`config.mk`:
```
export PLATFORM = ihp-sg13g2
export DESIGN_NAME = crc32_stream_flat
export DESIGN_NICKNAME = d
export VERILOG_FILES = /design/src/rtl/crc32_stream_if.sv /design/src/rtl/crc32_stream.sv /design/src/flat_wrapper.sv
export SDC_FILE = /design/constraint.sdc
export NUM_CORES = 1
export LEC_CHECK = 0
export BUFFER_PORTS_ARGS = -buffer_cell sg13g2_buf_1
export CAP_MARGIN = 20
export CELL_PAD_IN_SITES_DETAIL_PLACEMENT = 0
export CELL_PAD_IN_SITES_GLOBAL_PLACEMENT = 1
export CORE_MARGIN = 25
export CORE_UTILIZATION = 25
export CTS_CLUSTER_SIZE = 5
export DETAILED_ROUTE_END_ITERATION = 8
export PLACE_DENSITY_LB_ADDON = 0.25
export SLEW_MARGIN = 25
export SYNTH_ARGS = -nofsm -noshare
export SYNTH_HDL_FRONTEND = slang
export SYNTH_SLANG_ARGS = --single-unit
export TNS_END_PERCENT = 5
```
`constraint.sdc`:
```
create_clock -name clk -period 3.3 [get_ports clk]
set_input_delay 0.165 -clock clk [delete_from_list [all_inputs] [get_ports clk]]
set_output_delay 0.165 -clock clk [all_outputs]
set_load 0.02 [all_outputs]
```
`src/rtl/crc32_stream_if.sv`:
```
// Handshake bundle for crc32_stream: byte-packed input beats and the held CRC result.
// Signal names are written from the engine's point of view (_i into the engine, _o out of it).
interface crc32_stream_if #(
    parameter int DATA_WD = 32,
    parameter int NUM_WD  = 2,
    parameter int LEN_WD  = 32
);
    logic               start_i;
    logic               val_i;
    logic               rdy_o;
    logic [DATA_WD-1:0] dat_i;
    logic [NUM_WD-1:0]  num_i;
    logic               lst_i;
    logic               val_o;
    logic               rdy_i;
    logic [31:0]        dat_o;
    logic [LEN_WD-1:0]  len_o;
    logic               done_o;

    modport master (
        output start_i, val_i, dat_i, num_i, lst_i, rdy_i,
        input  rdy_o, val_o, dat_o, len_o, done_o
    );

    modport slave (
        input  start_i, val_i, dat_i, num_i, lst_i, rdy_i,
        output rdy_o, val_o, dat_o, len_o, done_o
    );
endinterface

```
`src/rtl/crc32_stream.sv`:
```
// Streaming PNG/zlib CRC-32 (reflected 0xEDB88320) over MSB-first byte lanes,
// with a saturating byte count and a result held until the consumer takes it.
module crc32_stream #(
    parameter int DATA_WD = 32,
    parameter int NUM_WD  = 2,
    parameter int LEN_WD  = 32
) (
    input  logic           clk,
    input  logic           rstn,
    crc32_stream_if.slave  bus
);
    localparam int               NB   = DATA_WD / 8;
    localparam logic [31:0]      POLY = 32'hEDB88320;
    localparam logic [NUM_WD:0]  NB_W = (NUM_WD + 1)'(NB);

    localparam logic [1:0] S_IDLE = 2'd0;
    localparam logic [1:0] S_RUN  = 2'd1;
    localparam logic [1:0] S_OUT  = 2'd2;

    logic [1:0]        r_state;
    logic [31:0]       r_crc;
    logic [LEN_WD-1:0] r_cnt;
    logic [31:0]       r_dat;
    logic [LEN_WD-1:0] r_len;
    logic              r_done;

    logic [NUM_WD:0]       w_nb;
    logic [NB:0][31:0]     w_chain;
    logic [31:0]           w_crc_nxt;
    logic [LEN_WD:0]       w_cnt_sum;
    logic [LEN_WD-1:0]     w_cnt_nxt;

    function automatic logic [31:0] f_crc_byte(input logic [31:0] c, input logic [7:0] b);
        logic [31:0] x;
        x = c ^ {24'd0, b};
        for (int i = 0; i < 8; i++)
            x = x[0] ? ((x >> 1) ^ POLY) : (x >> 1);
        return x;
    endfunction

    // Byte count of this beat; oversize num_i is clipped to a full beat.
    assign w_nb = ({1'b0, bus.num_i} >= NB_W) ? NB_W : ({1'b0, bus.num_i} + (NUM_WD + 1)'(1));

    assign w_chain[0] = r_crc;
    generate
        for (genvar k = 0; k < NB; k++) begin : g_lane
            localparam logic [NUM_WD:0] LANE = (NUM_WD + 1)'(k);
            assign w_chain[k+1] = (LANE < w_nb) ?
                f_crc_byte(w_chain[k], bus.dat_i[DATA_WD-1-8*k -: 8]) : w_chain[k];
        end
    endgenerate
    assign w_crc_nxt = w_chain[NB];

    assign w_cnt_sum = {1'b0, r_cnt} + (LEN_WD + 1)'(w_nb);
    assign w_cnt_nxt = w_cnt_sum[LEN_WD] ? '1 : w_cnt_sum[LEN_WD-1:0];

    // start_i preempts any beat or result handshake in the same cycle.
    always_ff @(posedge clk or negedge rstn) begin
        if (!rstn) begin
            r_state <= S_IDLE;
            r_crc   <= 32'hFFFFFFFF;
            r_cnt   <= '0;
            r_dat   <= '0;
            r_len   <= '0;
            r_done  <= 1'b0;
        end else if (bus.start_i) begin
            r_state <= S_RUN;
            r_crc   <= 32'hFFFFFFFF;
            r_cnt   <= '0;
            r_done  <= 1'b0;
        end else begin
            r_done <= 1'b0;
            case (r_state)
                S_RUN: begin
                    if (bus.val_i) begin
                        r_crc <= w_crc_nxt;
                        r_cnt <= w_cnt_nxt;
                        if (bus.lst_i) begin
                            r_state <= S_OUT;
                            r_dat   <= ~w_crc_nxt;
                            r_len   <= w_cnt_nxt;
                        end
                    end
                end
                S_OUT: begin
                    if (bus.rdy_i) begin
                        r_done  <= 1'b1;
                        r_state <= S_IDLE;
                    end
                end
                default: r_state <= S_IDLE;
            endcase
        end
    end

    assign bus.rdy_o  = (r_state == S_RUN);
    assign bus.val_o  = (r_state == S_OUT);
    assign bus.dat_o  = r_dat;
    assign bus.len_o  = r_len;
    assign bus.done_o = r_done;
endmodule
```
`src/flat_wrapper.sv`:
```
// flat-port wrapper written by rule: the top's interface ports become plain ports
module crc32_stream_flat 
#(
    parameter int DATA_WD = 32,
    parameter int NUM_WD  = 2,
    parameter int LEN_WD  = 32
)
  (clk, rstn, bus_start_i, bus_val_i, bus_dat_i, bus_num_i, bus_lst_i, bus_rdy_i, bus_rdy_o, bus_val_o, bus_dat_o, bus_len_o, bus_done_o);
  crc32_stream_if #(.DATA_WD(DATA_WD), .NUM_WD(NUM_WD), .LEN_WD(LEN_WD)) bus_i ();
  input  logic clk;
  input  logic rstn;
  input wire logic [$bits(bus_i.start_i)-1:0] bus_start_i;
  input wire logic [$bits(bus_i.val_i)-1:0] bus_val_i;
  input wire logic [$bits(bus_i.dat_i)-1:0] bus_dat_i;
  input wire logic [$bits(bus_i.num_i)-1:0] bus_num_i;
  input wire logic [$bits(bus_i.lst_i)-1:0] bus_lst_i;
  input wire logic [$bits(bus_i.rdy_i)-1:0] bus_rdy_i;
  output wire logic [$bits(bus_i.rdy_o)-1:0] bus_rdy_o;
  output wire logic [$bits(bus_i.val_o)-1:0] bus_val_o;
  output wire logic [$bits(bus_i.dat_o)-1:0] bus_dat_o;
  output wire logic [$bits(bus_i.len_o)-1:0] bus_len_o;
  output wire logic [$bits(bus_i.done_o)-1:0] bus_done_o;
  assign bus_i.start_i = bus_start_i;
  assign bus_i.val_i = bus_val_i;
  assign bus_i.dat_i = bus_dat_i;
  assign bus_i.num_i = bus_num_i;
  assign bus_i.lst_i = bus_lst_i;
  assign bus_i.rdy_i = bus_rdy_i;
  assign bus_rdy_o = bus_i.rdy_o;
  assign bus_val_o = bus_i.val_o;
  assign bus_dat_o = bus_i.dat_o;
  assign bus_len_o = bus_i.len_o;
  assign bus_done_o = bus_i.done_o;
  crc32_stream #(.DATA_WD(DATA_WD), .NUM_WD(NUM_WD), .LEN_WD(LEN_WD)) u_core (.clk(clk), .rstn(rstn), .bus(bus_i));
endmodule
```
==> results of run 1 <==
what timing repair did:
action / in CTS / in global routing
pin swaps: 22 / 42
hold buffers: 2 / 0
endpoints found under the hold margin: 4 / 0
setup buffers: 21 / 22
endpoints found under the setup margin: 53 / 62
resized for setup: 10 / 25
layer usage:
metal / wire length [µm] / GRT usage [%] / part of all wire [%] / up-vias
Metal1: - / - / - / 5057
Metal2: 29900 / 17.4 / 53 / 4685
Metal3: 24900 / 11.3 / 44 / 134
Metal4: 1270 / 0.148 / 2.3 / 2
Metal5: 3 / 0 / 0.0054 / -
path summary, 6_finish.rpt:
check / from / cells after the start / slack (ps) / endpoint
max: u_core.r_crc[2] / 21 / 6 / u_core.bus.dat_o[27]
min: bus_lst_i / 3 / 90 / u_core.bus.len_o[31]
max reg2reg: u_core.r_crc[2] / 21 / 6 / u_core.bus.dat_o[27]
min reg2reg: u_core.bus.dat_o[11] / 2 / 280 / u_core.bus.dat_o[11]
max in group asynchronous: rstn / 6 / 1890 / u_core.r_cnt[18]
min in group asynchronous: rstn / 2 / 380 / u_core.bus.len_o[22]
cells by family after synthesis:
logic type | share of synthesized area [%]
and+or+nand+nor | 16.0
xor gates and xnor gates | 26.0
AOI/OAI and AO/OA | 14.3
DFF | 34.5
buffers and inverters | 5.57
muxes | 3.62
worst min-delay path, delay by kind of cell:
| family | cells | cell delay [ps] |
|---|---|---|
| buffers and inverters | 1 | 90 |
| AND/OR/NAND/NOR | 1 | 90 |
| AO/OA/AOI/OAI | 1 | 80 |
per-stage QoR:
| step | hold slack, ps | area, µm² | utilization (%) |
|---|---|---|---|
| floorplan | 246 | 18600 | - |
| global placement | 272 | 20800 | 28.5 |
| detailed placement | 275 | 20800 | 28.5 |
| CTS | 60.6 | 22600 | 30.9 |
| global route | 81.7 | 22900 | 31.3 |
| finish | 87.8 | 22900 | 31.3 |
final cells by class:
| type | instances | area, µm² |
|---|---|---|
| Timing Repair Buffer | 453 | 3590 |
| Multi-Input combinational cell | 991 | 11200 |
| Inverter | 21 | 114 |
| Fill cell | 4958 | 50200 |
| Sequential cell | 131 | 6420 |
| Clock inverter | 3 | 16.3 |
| Clock buffer | 49 | 1500 |
state kept, by name (all words and copies together), names as in the netlist:
register / flops
u_core.bus.dat_o: 32
u_core.bus.len_o: 32
u_core.r_cnt: 32
u_core.r_crc: 32
u_core.r_state: 2
u_core.bus.done_o: 1
placed cells by master (no fill, tap or decap), types with 4 or more instances in the layout:
cell type | Yosys | final
sg13g2_buf_1 | 81 | 386
sg13g2_xnor2_1 | 241 | 241
sg13g2_dfrbpq_1 | 131 | 129
sg13g2_a21oi_1 | 120 | 110
sg13g2_o21ai_1 | 108 | 108
sg13g2_nor2_1 | 98 | 95
sg13g2_xor2_1 | 92 | 92
sg13g2_nand2_1 | 88 | 88
sg13g2_buf_2 | 6 | 50
sg13g2_buf_8 | 2 | 39
sg13g2_and2_1 | 38 | 38
sg13g2_mux2_1 | 36 | 36
sg13g2_nor3_1 | 34 | 31
sg13g2_a21o_1 | 29 | 29
sg13g2_inv_1 | 21 | 24
sg13g2_nand3_1 | 24 | 24
sg13g2_buf_16 | 0 | 17
sg13g2_a221oi_1 | 15 | 15
sg13g2_and3_1 | 11 | 11
sg13g2_nand4_1 | 11 | 11
sg13g2_or2_1 | 11 | 11
sg13g2_a21oi_2 | 0 | 10
sg13g2_nand2b_1 | 8 | 8
sg13g2_buf_4 | 14 | 8
sg13g2_nor2b_1 | 6 | 6
sg13g2_and4_1 | 5 | 5
sg13g2_nor3_2 | 1 | 4
sg13g2_or3_1 | 4 | 4
==> results.md, run 1 <==
* Run status: finished, violations left
* Violated checks: fanout limit
* Commonest cells in the synthesized netlist: sg13g2_xnor2_1, sg13g2_dfrbpq_1, sg13g2_a21oi_1, sg13g2_o21ai_1, sg13g2_nor2_1
* Cell family with most CP delay: XOR/XNOR gates
* Number of cells in the design after placement at 1551
* CP Buf/Inv Count at 6
* Final Max Tran Viols at 0
* Non-Filler Instances at 1648
* Slew @ Worst Pin at 428 ps
* Number of buffers on the longest clock path at 3
* # setup viols final at 0
* Worst clock skew at 16.0 ps
* Library cell with the largest summed area after synthesis: sg13g2_dfrbpq_1
* Flop and latch count out of synthesis at 131
* Nets at 1687
* Min cycle time layout at 3290 ps
* Clock tree from TritonCTS: built
* Number of failing hold endpoints at the final stage at 0
* Syn nets at 1288
* Number of port buffers at 106
* Final total negative setup slack at 0 ps
* Wire length of the first global-routing pass at 81.1 mm
* Iteration-0 DRC Markers at 409
* Final routed wire length divided by cell count at 34.0 µm
* Startpoint types: flop
* Capturing element type of the critical path: flop
* Smallest setup slack after layout at 5.97 ps
* Fraction of final layout cells sized beyond drive strength 1 at 8.37%
* Area inside the core boundary at 0.0730 mm²
* Top-Level Pins at 107
* Die width at 323 µm
* CP Class: flop to flop
* Final wirelength at 56.0 mm
* Predominant post-synthesis flop cell: sg13g2_dfrbpq_1
* Number of sinks handled by clock tree synthesis at 131
* Part of the Yosys area used for sequential elements at 34.5%
* Y dimension of the die at 323 µm
* Cell type with the highest occurrence count on the critical path: sg13g2_xnor2_1
* Slowest stage delay, CP at 230 ps
* Portion of synthesized cell area occupied by the leading cell type at 34.5%
* Worst Path Required at 3550 ps
* Max-fanout violation count at 1
* Antenna cells at 0
* Cells taking the most area after synthesis: sg13g2_dfrbpq_1, sg13g2_xnor2_1, sg13g2_xor2_1
* Mean post-synth cell area at 14.9 µm²
* Critical Path Slowest Stage Cell: sg13g2_xor2_1
* Netlist cell types at 34
* Via density per instance at 5.99
* Placer Congestion at 0.510
* Number of nets with antenna violations after detailed routing at 0
* Worst slew slack as a fraction of its limit at 82.9%
* Skew-Pair Late Insertion Delay at 380 ps
* Yosys synthesis warning count at 1
* Number of buffers created by CTS at 49
* Final worst path period share at 99.8%
* Dominant cell by count in the synthesized netlist: sg13g2_xnor2_1
* Clock transition time at the flip-flop clock pins of the worst setup and hold paths at 20 ps
* Setup repair after global routing missed its margin: true
* Sequence of cells on the critical path: xnor2_1 -> buf_2 -> buf_2 -> xnor2_1 -> buf_4 -> xnor2_1 -> xor2_1 -> xor2_1 -> xnor2_1 -> o21ai_1 -> buf_2 -> xnor2_1 -> buf_1 -> and4_1 -> nor4_2 -> xor2_1 -> buf_1 -> xnor2_1 -> xor2_1 -> a21oi_2 -> mux2_1
* Inserted tap cell count at 0
* Highest clock rate at 0.304 GHz
* Largest net degree at the start of global routing at 17
* Path type of the worst min-delay path: input pin to flop
* Number of antenna violations at the first check in global routing at 0
* Post-synthesis instance total at 1248
* Number of maximum-capacitance violations at 0
* Post-synthesis instance area at 0.0186 mm²
* H-tree levels at 5
* Library cell used as clock root buffer: sg13g2_buf_8
* Arrival time reported for the critical path endpoint at 3550 ps
* Placed wire-length estimate at 46.8 mm
* Starting density of the core at 25.5%
* Pre-CTS WS at -296 ps
* Area of the die at 0.104 mm²
* Area growth from synthesis to layout at 23.0%
* Global-route total usage across every layer at 7.06%
* Detailed-route via count at 9878
* Peak fanout along the critical path at 4
* First drt pass iteration count at 4
* Number of rows in the core area at 71
* Remaining DRCs at 0
* Via count of the first global-routing pass at 10300
* Residual overflow from global routing at 0
Power of run 1 is not shown: default switching activity piles up to over one toggle a cycle in this logic, so the estimate is an artifact.
==> inputs of run 2 (changes only) <==
SETUP_SLACK_MARGIN = 0.2   (was unset)
==> run 2 against run 1 <==
  * The flow still finishes with violations (fanout limit)
  * Clock-buffer cell count unchanged
  * Global-route usage decreased by 0.15 points
  * Design area increased by 0.63%
  * Via count decreased by 0.94%
  * Setup slack improved by 60 ps
  * Critical path type unchanged
==> results.md, run 2 (same netlist as run 1, synthesis figures left out) <==
* Number of rows in the core area at 71
* Y dimension of the die at 323 µm
* H-tree levels at 5
* Number of port buffers at 106
* Filler cells at 5023
* Footprint of the multi-input gates at 0.0113 mm²
* Max-fanout violation count at 1
* Antenna cells at 0
* Wire length of the first global-routing pass at 79.7 mm
* Highest clock rate at 0.309 GHz
* Final wirelength at 55.2 mm
* Final routed wire length divided by cell count at 33.1 µm
* Top-Level Pins at 107
* Worst clock skew at 10.1 ps
* Final worst path period share at 98.0%
* First drt pass iteration count at 4
* Remaining DRCs at 0
* Number of nets with antenna violations after detailed routing at 0
* CP Class: flop to flop
* Commonest cells after routing, fill and taps aside: sg13g2_buf_1, sg13g2_xnor2_1, sg13g2_dfrbpq_1
* Startpoint types: flop
* Skew-Pair Late Insertion Delay at 370 ps
* Run status: finished, violations left
* Largest net degree at the start of global routing at 17
* Placer Congestion at 0.509
* Residual overflow from global routing at 0
* # setup viols final at 0
* Pre-CTS WS at -196 ps
* Number of antenna violations at the first check in global routing at 0
* Die width at 323 µm
* Final Max Tran Viols at 0
* Commonest non-fill, non-tap cell in the layout: sg13g2_buf_1
* Slew @ Worst Pin at 570 ps
* Smallest setup slack after layout at 65.7 ps
* Min cycle time layout at 3230 ps
* Global-route total usage across every layer at 6.91%
* Area growth from synthesis to layout at 23.8%
* Library cell used as clock root buffer: sg13g2_buf_8
* Clock transition time at the flip-flop clock pins of the worst setup and hold paths at 30 ps
* Number of buffers on the longest clock path at 3
* Nets at 1707
* FF/Latch Area at 0.00642 mm²
* Via density per instance at 5.87
* Inserted tap cell count at 0
* Path type of the worst min-delay path: input pin to asynchronous set/reset pin
* Peak fanout along the critical path at 4
* Violated checks: fanout limit
* Detailed-route via count at 9785
* Arrival time reported for the critical path endpoint at 3490 ps
* Number of maximum-capacitance violations at 0
* Worst slew slack as a fraction of its limit at 77.3%
* Number of sinks handled by clock tree synthesis at 131
* Area inside the core boundary at 0.0730 mm²
* Setup repair after global routing missed its margin: true
* Worst Path Required at 3550 ps
* Area of the die at 0.104 mm²
* Placed wire-length estimate at 46.4 mm
* Via count of the first global-routing pass at 10400
* Starting density of the core at 25.5%
* Fraction of final layout cells sized beyond drive strength 1 at 9.35%
* Iteration-0 DRC Markers at 433
* Capturing element type of the critical path: flop
* Number of failing hold endpoints at the final stage at 0
* Number of buffers created by CTS at 49
* Clock tree from TritonCTS: built
==> run 2: timing repair <==
item,in CTS,in global routing
gates resized for setup,12,43
hold buffers,1,0
pin swaps,40,54
endpoints found under the setup margin,62,95
hold endpoints to repair,1,0
setup buffers,33,14
==> run 2: path summary, 6_finish.rpt <==
| path | start | end | slack (ps) | cells past startpoint |
|---|---|---|---|---|
| max | u_core.r_crc[4] | u_core.r_crc[6] | 70 | 25 |
| min | rstn | u_core.r_cnt[9] | 70 | 1 |
| max reg2reg | u_core.r_crc[4] | u_core.r_crc[6] | 70 | 25 |
| min reg2reg | u_core.bus.dat_o[18] | u_core.bus.dat_o[18] | 280 | 2 |
| max in group asynchronous | rstn | u_core.r_crc[8] | 2330 | 5 |
| min in group clk | bus_lst_i | u_core.r_state[0] | 70 | 3 |
==> run 2: layout make-up <==
cell class	instances	share of cell area, %
clock buffers	49	6.53
clock inverters	3	0.0709
inverters	21	0.496
multi-input cells	991	49.1
flip-flops and latches	131	27.9
repair buffers	473	15.9
==> run 2: worst max-delay path: stages (launching register included) <==
cell	delay [ps]
sg13g2_dfrbpq_2	190
sg13g2_xnor2_1	90
sg13g2_buf_2	120
sg13g2_xnor2_1	120
sg13g2_xnor2_1	110
sg13g2_buf_2	100
sg13g2_buf_1	70
sg13g2_buf_1	70
sg13g2_xor2_1	100
sg13g2_buf_2	120
sg13g2_buf_1	110
sg13g2_xnor2_1	100
sg13g2_xnor2_1	120
sg13g2_o21ai_1	120
sg13g2_buf_2	120
sg13g2_xnor2_1	150
sg13g2_mux2_1	210
sg13g2_nor4_2	180
sg13g2_xor2_1	190
sg13g2_buf_2	130
sg13g2_buf_1	80
sg13g2_xor2_1	120
sg13g2_a21oi_2	100
sg13g2_buf_4	110
sg13g2_o21ai_1	90
sg13g2_and2_1	100
==> run 2: routing by layer <==
metal / track usage, % / wire length, µm
Metal5: 0 / 0
Metal3: 11.4 / 25000
Metal2: 16.5 / 29200
Metal4: 0.160 / 1060
==> run 2: metrics by stage <==
| stage | utilization [%] | hold WS (ps) | area [µm²] | instances | setup TNS, ps |
|---|---|---|---|---|---|
| 2_1_floorplan | - | 246 | 18600 | 1248 | 0 |
| 4_1_cts | 31.2 | 45.5 | 22800 | 1654 | 0 |
| 3_3_place_gp | 28.6 | 277 | 20900 | 1568 | -4660 |
| 3_5_place_dp | 28.6 | 276 | 20900 | 1568 | -6050 |
| 6_report | 31.5 | 66.6 | 23000 | 1668 | 0 |
| 5_1_grt | 31.5 | 56.8 | 23000 | 1668 | -4700 |
Power of run 2 is left out for the same reason.
==> inputs of run 3 (changes only) <==
BUFFER_PORTS_ARGS = -buffer_cell sg13g2_buf_2   (was -buffer_cell sg13g2_buf_1)
==> run 3 against run 2 <==
  * Hold slack worse by 30 ps
  * Clock-buffer cell count unchanged
  * The run still ends with fanout limit unresolved
  * Register-to-register slack about the same
==> results.md, run 3 (same netlist as run 1, synthesis figures left out) <==
* Run status: finished, violations left
* Violated checks: fanout limit
* Die width at 323 µm
* Peak fanout along the critical path at 4
* Sequence of cells on the critical path: xnor2_1 -> buf_2 -> xnor2_1 -> buf_1 -> xor2_1 -> buf_2 -> xnor2_1 -> nor3_1 -> mux2_1 -> nor4_2 -> buf_2 -> xor2_1 -> nor2_1 -> mux2_1 -> nor4_2 -> xor2_1 -> buf_2 -> buf_1 -> xor2_1 -> a21oi_2 -> buf_4 -> o21ai_1 -> and2_1
* Nets at 1675
* Iteration-0 DRC Markers at 498
* Routed length on Metal2 at 30.1 mm
* First drt pass iteration count at 4
* Wire length of the first global-routing pass at 80.7 mm
* Worst path depth at 23
* Non-Filler Instances at 1636
* Number of sinks handled by clock tree synthesis at 131
* Number of port buffers at 106
* Via density per instance at 5.91
* Detail Route Metal4 WL at 988 µm
* Worst Path Required at 3550 ps
* Setup repair after global routing missed its margin: true
* Final Max Tran Viols at 0
* Global-route total usage across every layer at 6.99%
* Number of cells in the design after placement at 1535
* Slowest stage delay, CP at 230 ps
* Number of buffers on the longest clock path at 3
* Startpoint types: flop
* Residual overflow from global routing at 0
* Critical Path Slowest Stage Cell: sg13g2_xnor2_1
* Placer Congestion at 0.514
* Placed wire-length estimate at 46.4 mm
* Final worst hold slack at 36.6 ps
* H-tree levels at 5
* Inserted tap cell count at 0
* Y dimension of the die at 323 µm
* Cell family with most CP delay: XOR/XNOR gates
* Final worst path period share at 97.6%
* Area growth from synthesis to layout at 24.0%
* Top-Level Pins at 107
* Commonest non-fill, non-tap cell in the layout: sg13g2_buf_1
* Commonest cells after routing, fill and taps aside: sg13g2_buf_1, sg13g2_xnor2_1, sg13g2_buf_2
* Path type of the worst min-delay path: input pin to asynchronous set/reset pin
* Number of nets with antenna violations after detailed routing at 0
* Highest metal layer used by the detailed router: Metal4
* Number of rows in the core area at 71
* Antenna cells at 0
* Capturing element type of the critical path: flop
* Core utilization of the finished layout at 31.6%
* Worst clock skew at 8.08 ps
* Number of failing hold endpoints at the final stage at 0
* Smallest setup slack after layout at 77.7 ps
* Fraction of final layout cells sized beyond drive strength 1 at 16.0%
* Slew @ Worst Pin at 503 ps
* Clock transition time at the flip-flop clock pins of the worst setup and hold paths at 30 ps
* CP Class: flop to flop
* # setup viols final at 0
* Area inside the core boundary at 0.0730 mm²
* Remaining DRCs at 0
* Number of buffers created by CTS at 49
* Pre-CTS WS at -207 ps
* Filler cells at 4967
* Number of antenna violations at the first check in global routing at 0
* Skew-Pair Late Insertion Delay at 370 ps
* Number of maximum-capacitance violations at 0
* Final wirelength at 55.7 mm
* Arrival time reported for the critical path endpoint at 3470 ps
* Largest net degree at the start of global routing at 17
* Starting density of the core at 25.5%
* Library cell used as clock root buffer: sg13g2_buf_8
* Detailed-route via count at 9674
* Worst slew slack as a fraction of its limit at 80.0%
* Via count of the first global-routing pass at 10500
* Max-fanout violation count at 1
* Highest clock rate at 0.310 GHz
* Number of cells on the worst reg-to-reg path at 23
* Clock tree from TritonCTS: built
* Total Metal3 wirelength after detailed routing at 24.6 mm
* Area of the die at 0.104 mm²
* CP Buf/Inv Count at 7
* Min cycle time layout at 3220 ps
* Final routed wire length divided by cell count at 34.0 µm
[run 3: changes by cell type in the layout (fill, tap and decap cells not counted), sizes merged]
cell / before / now
buf: 521 / 489
[run 3: repair_timing]
action,CTS,global route
hold buffers,1,0
setup buffers,37,11
pin swaps,35,51
endpoints found under the hold margin,2,0
resized for setup,17,37
setup endpoints to repair,64,85
[run 3: per-stage QoR]
stage / setup TNS, ps / cell area [µm²]
CTS: 0 / 22800
floorplan: 0 / 18600
detailed placement: -5980 / 20900
global route: -4020 / 23100
global placement: -8310 / 20900
finish: 0 / 23100
[run 3: path summary, 6_finish.rpt]
check	startpoint	endpoint	slack, ps
max in group asynchronous	rstn	u_core.bus.dat_o[21]	2250
setup / recovery	u_core.r_crc[0]	u_core.r_crc[6]	80
hold / removal	rstn	u_core.bus.len_o[28]	40
min in group clk	bus_lst_i	u_core.r_state[0]	50
hold reg to reg	u_core.bus.dat_o[16]	u_core.bus.dat_o[16]	280
setup reg to reg	u_core.r_crc[0]	u_core.r_crc[6]	80
[run 3: per-layer routing]
metal   vias to the layer above  GRT usage (%)
Metal1                     5032              -
Metal2                     4536           17.1
Metal3                      106           11.2
Metal4                        0          0.164
Metal5                        -              0
[run 3: layout make-up]
class,instances,area (µm²),share of cell area (%)
Clock buffer,49,1500,6.52
Sequential cell,131,6420,27.8
Clock inverter,3,16.3,0.0708
Multi-Input combinational cell,991,11300,48.9
Inverter,21,114,0.495
Timing Repair Buffer,441,3730,16.2
Power of run 3 is left out for the same reason.
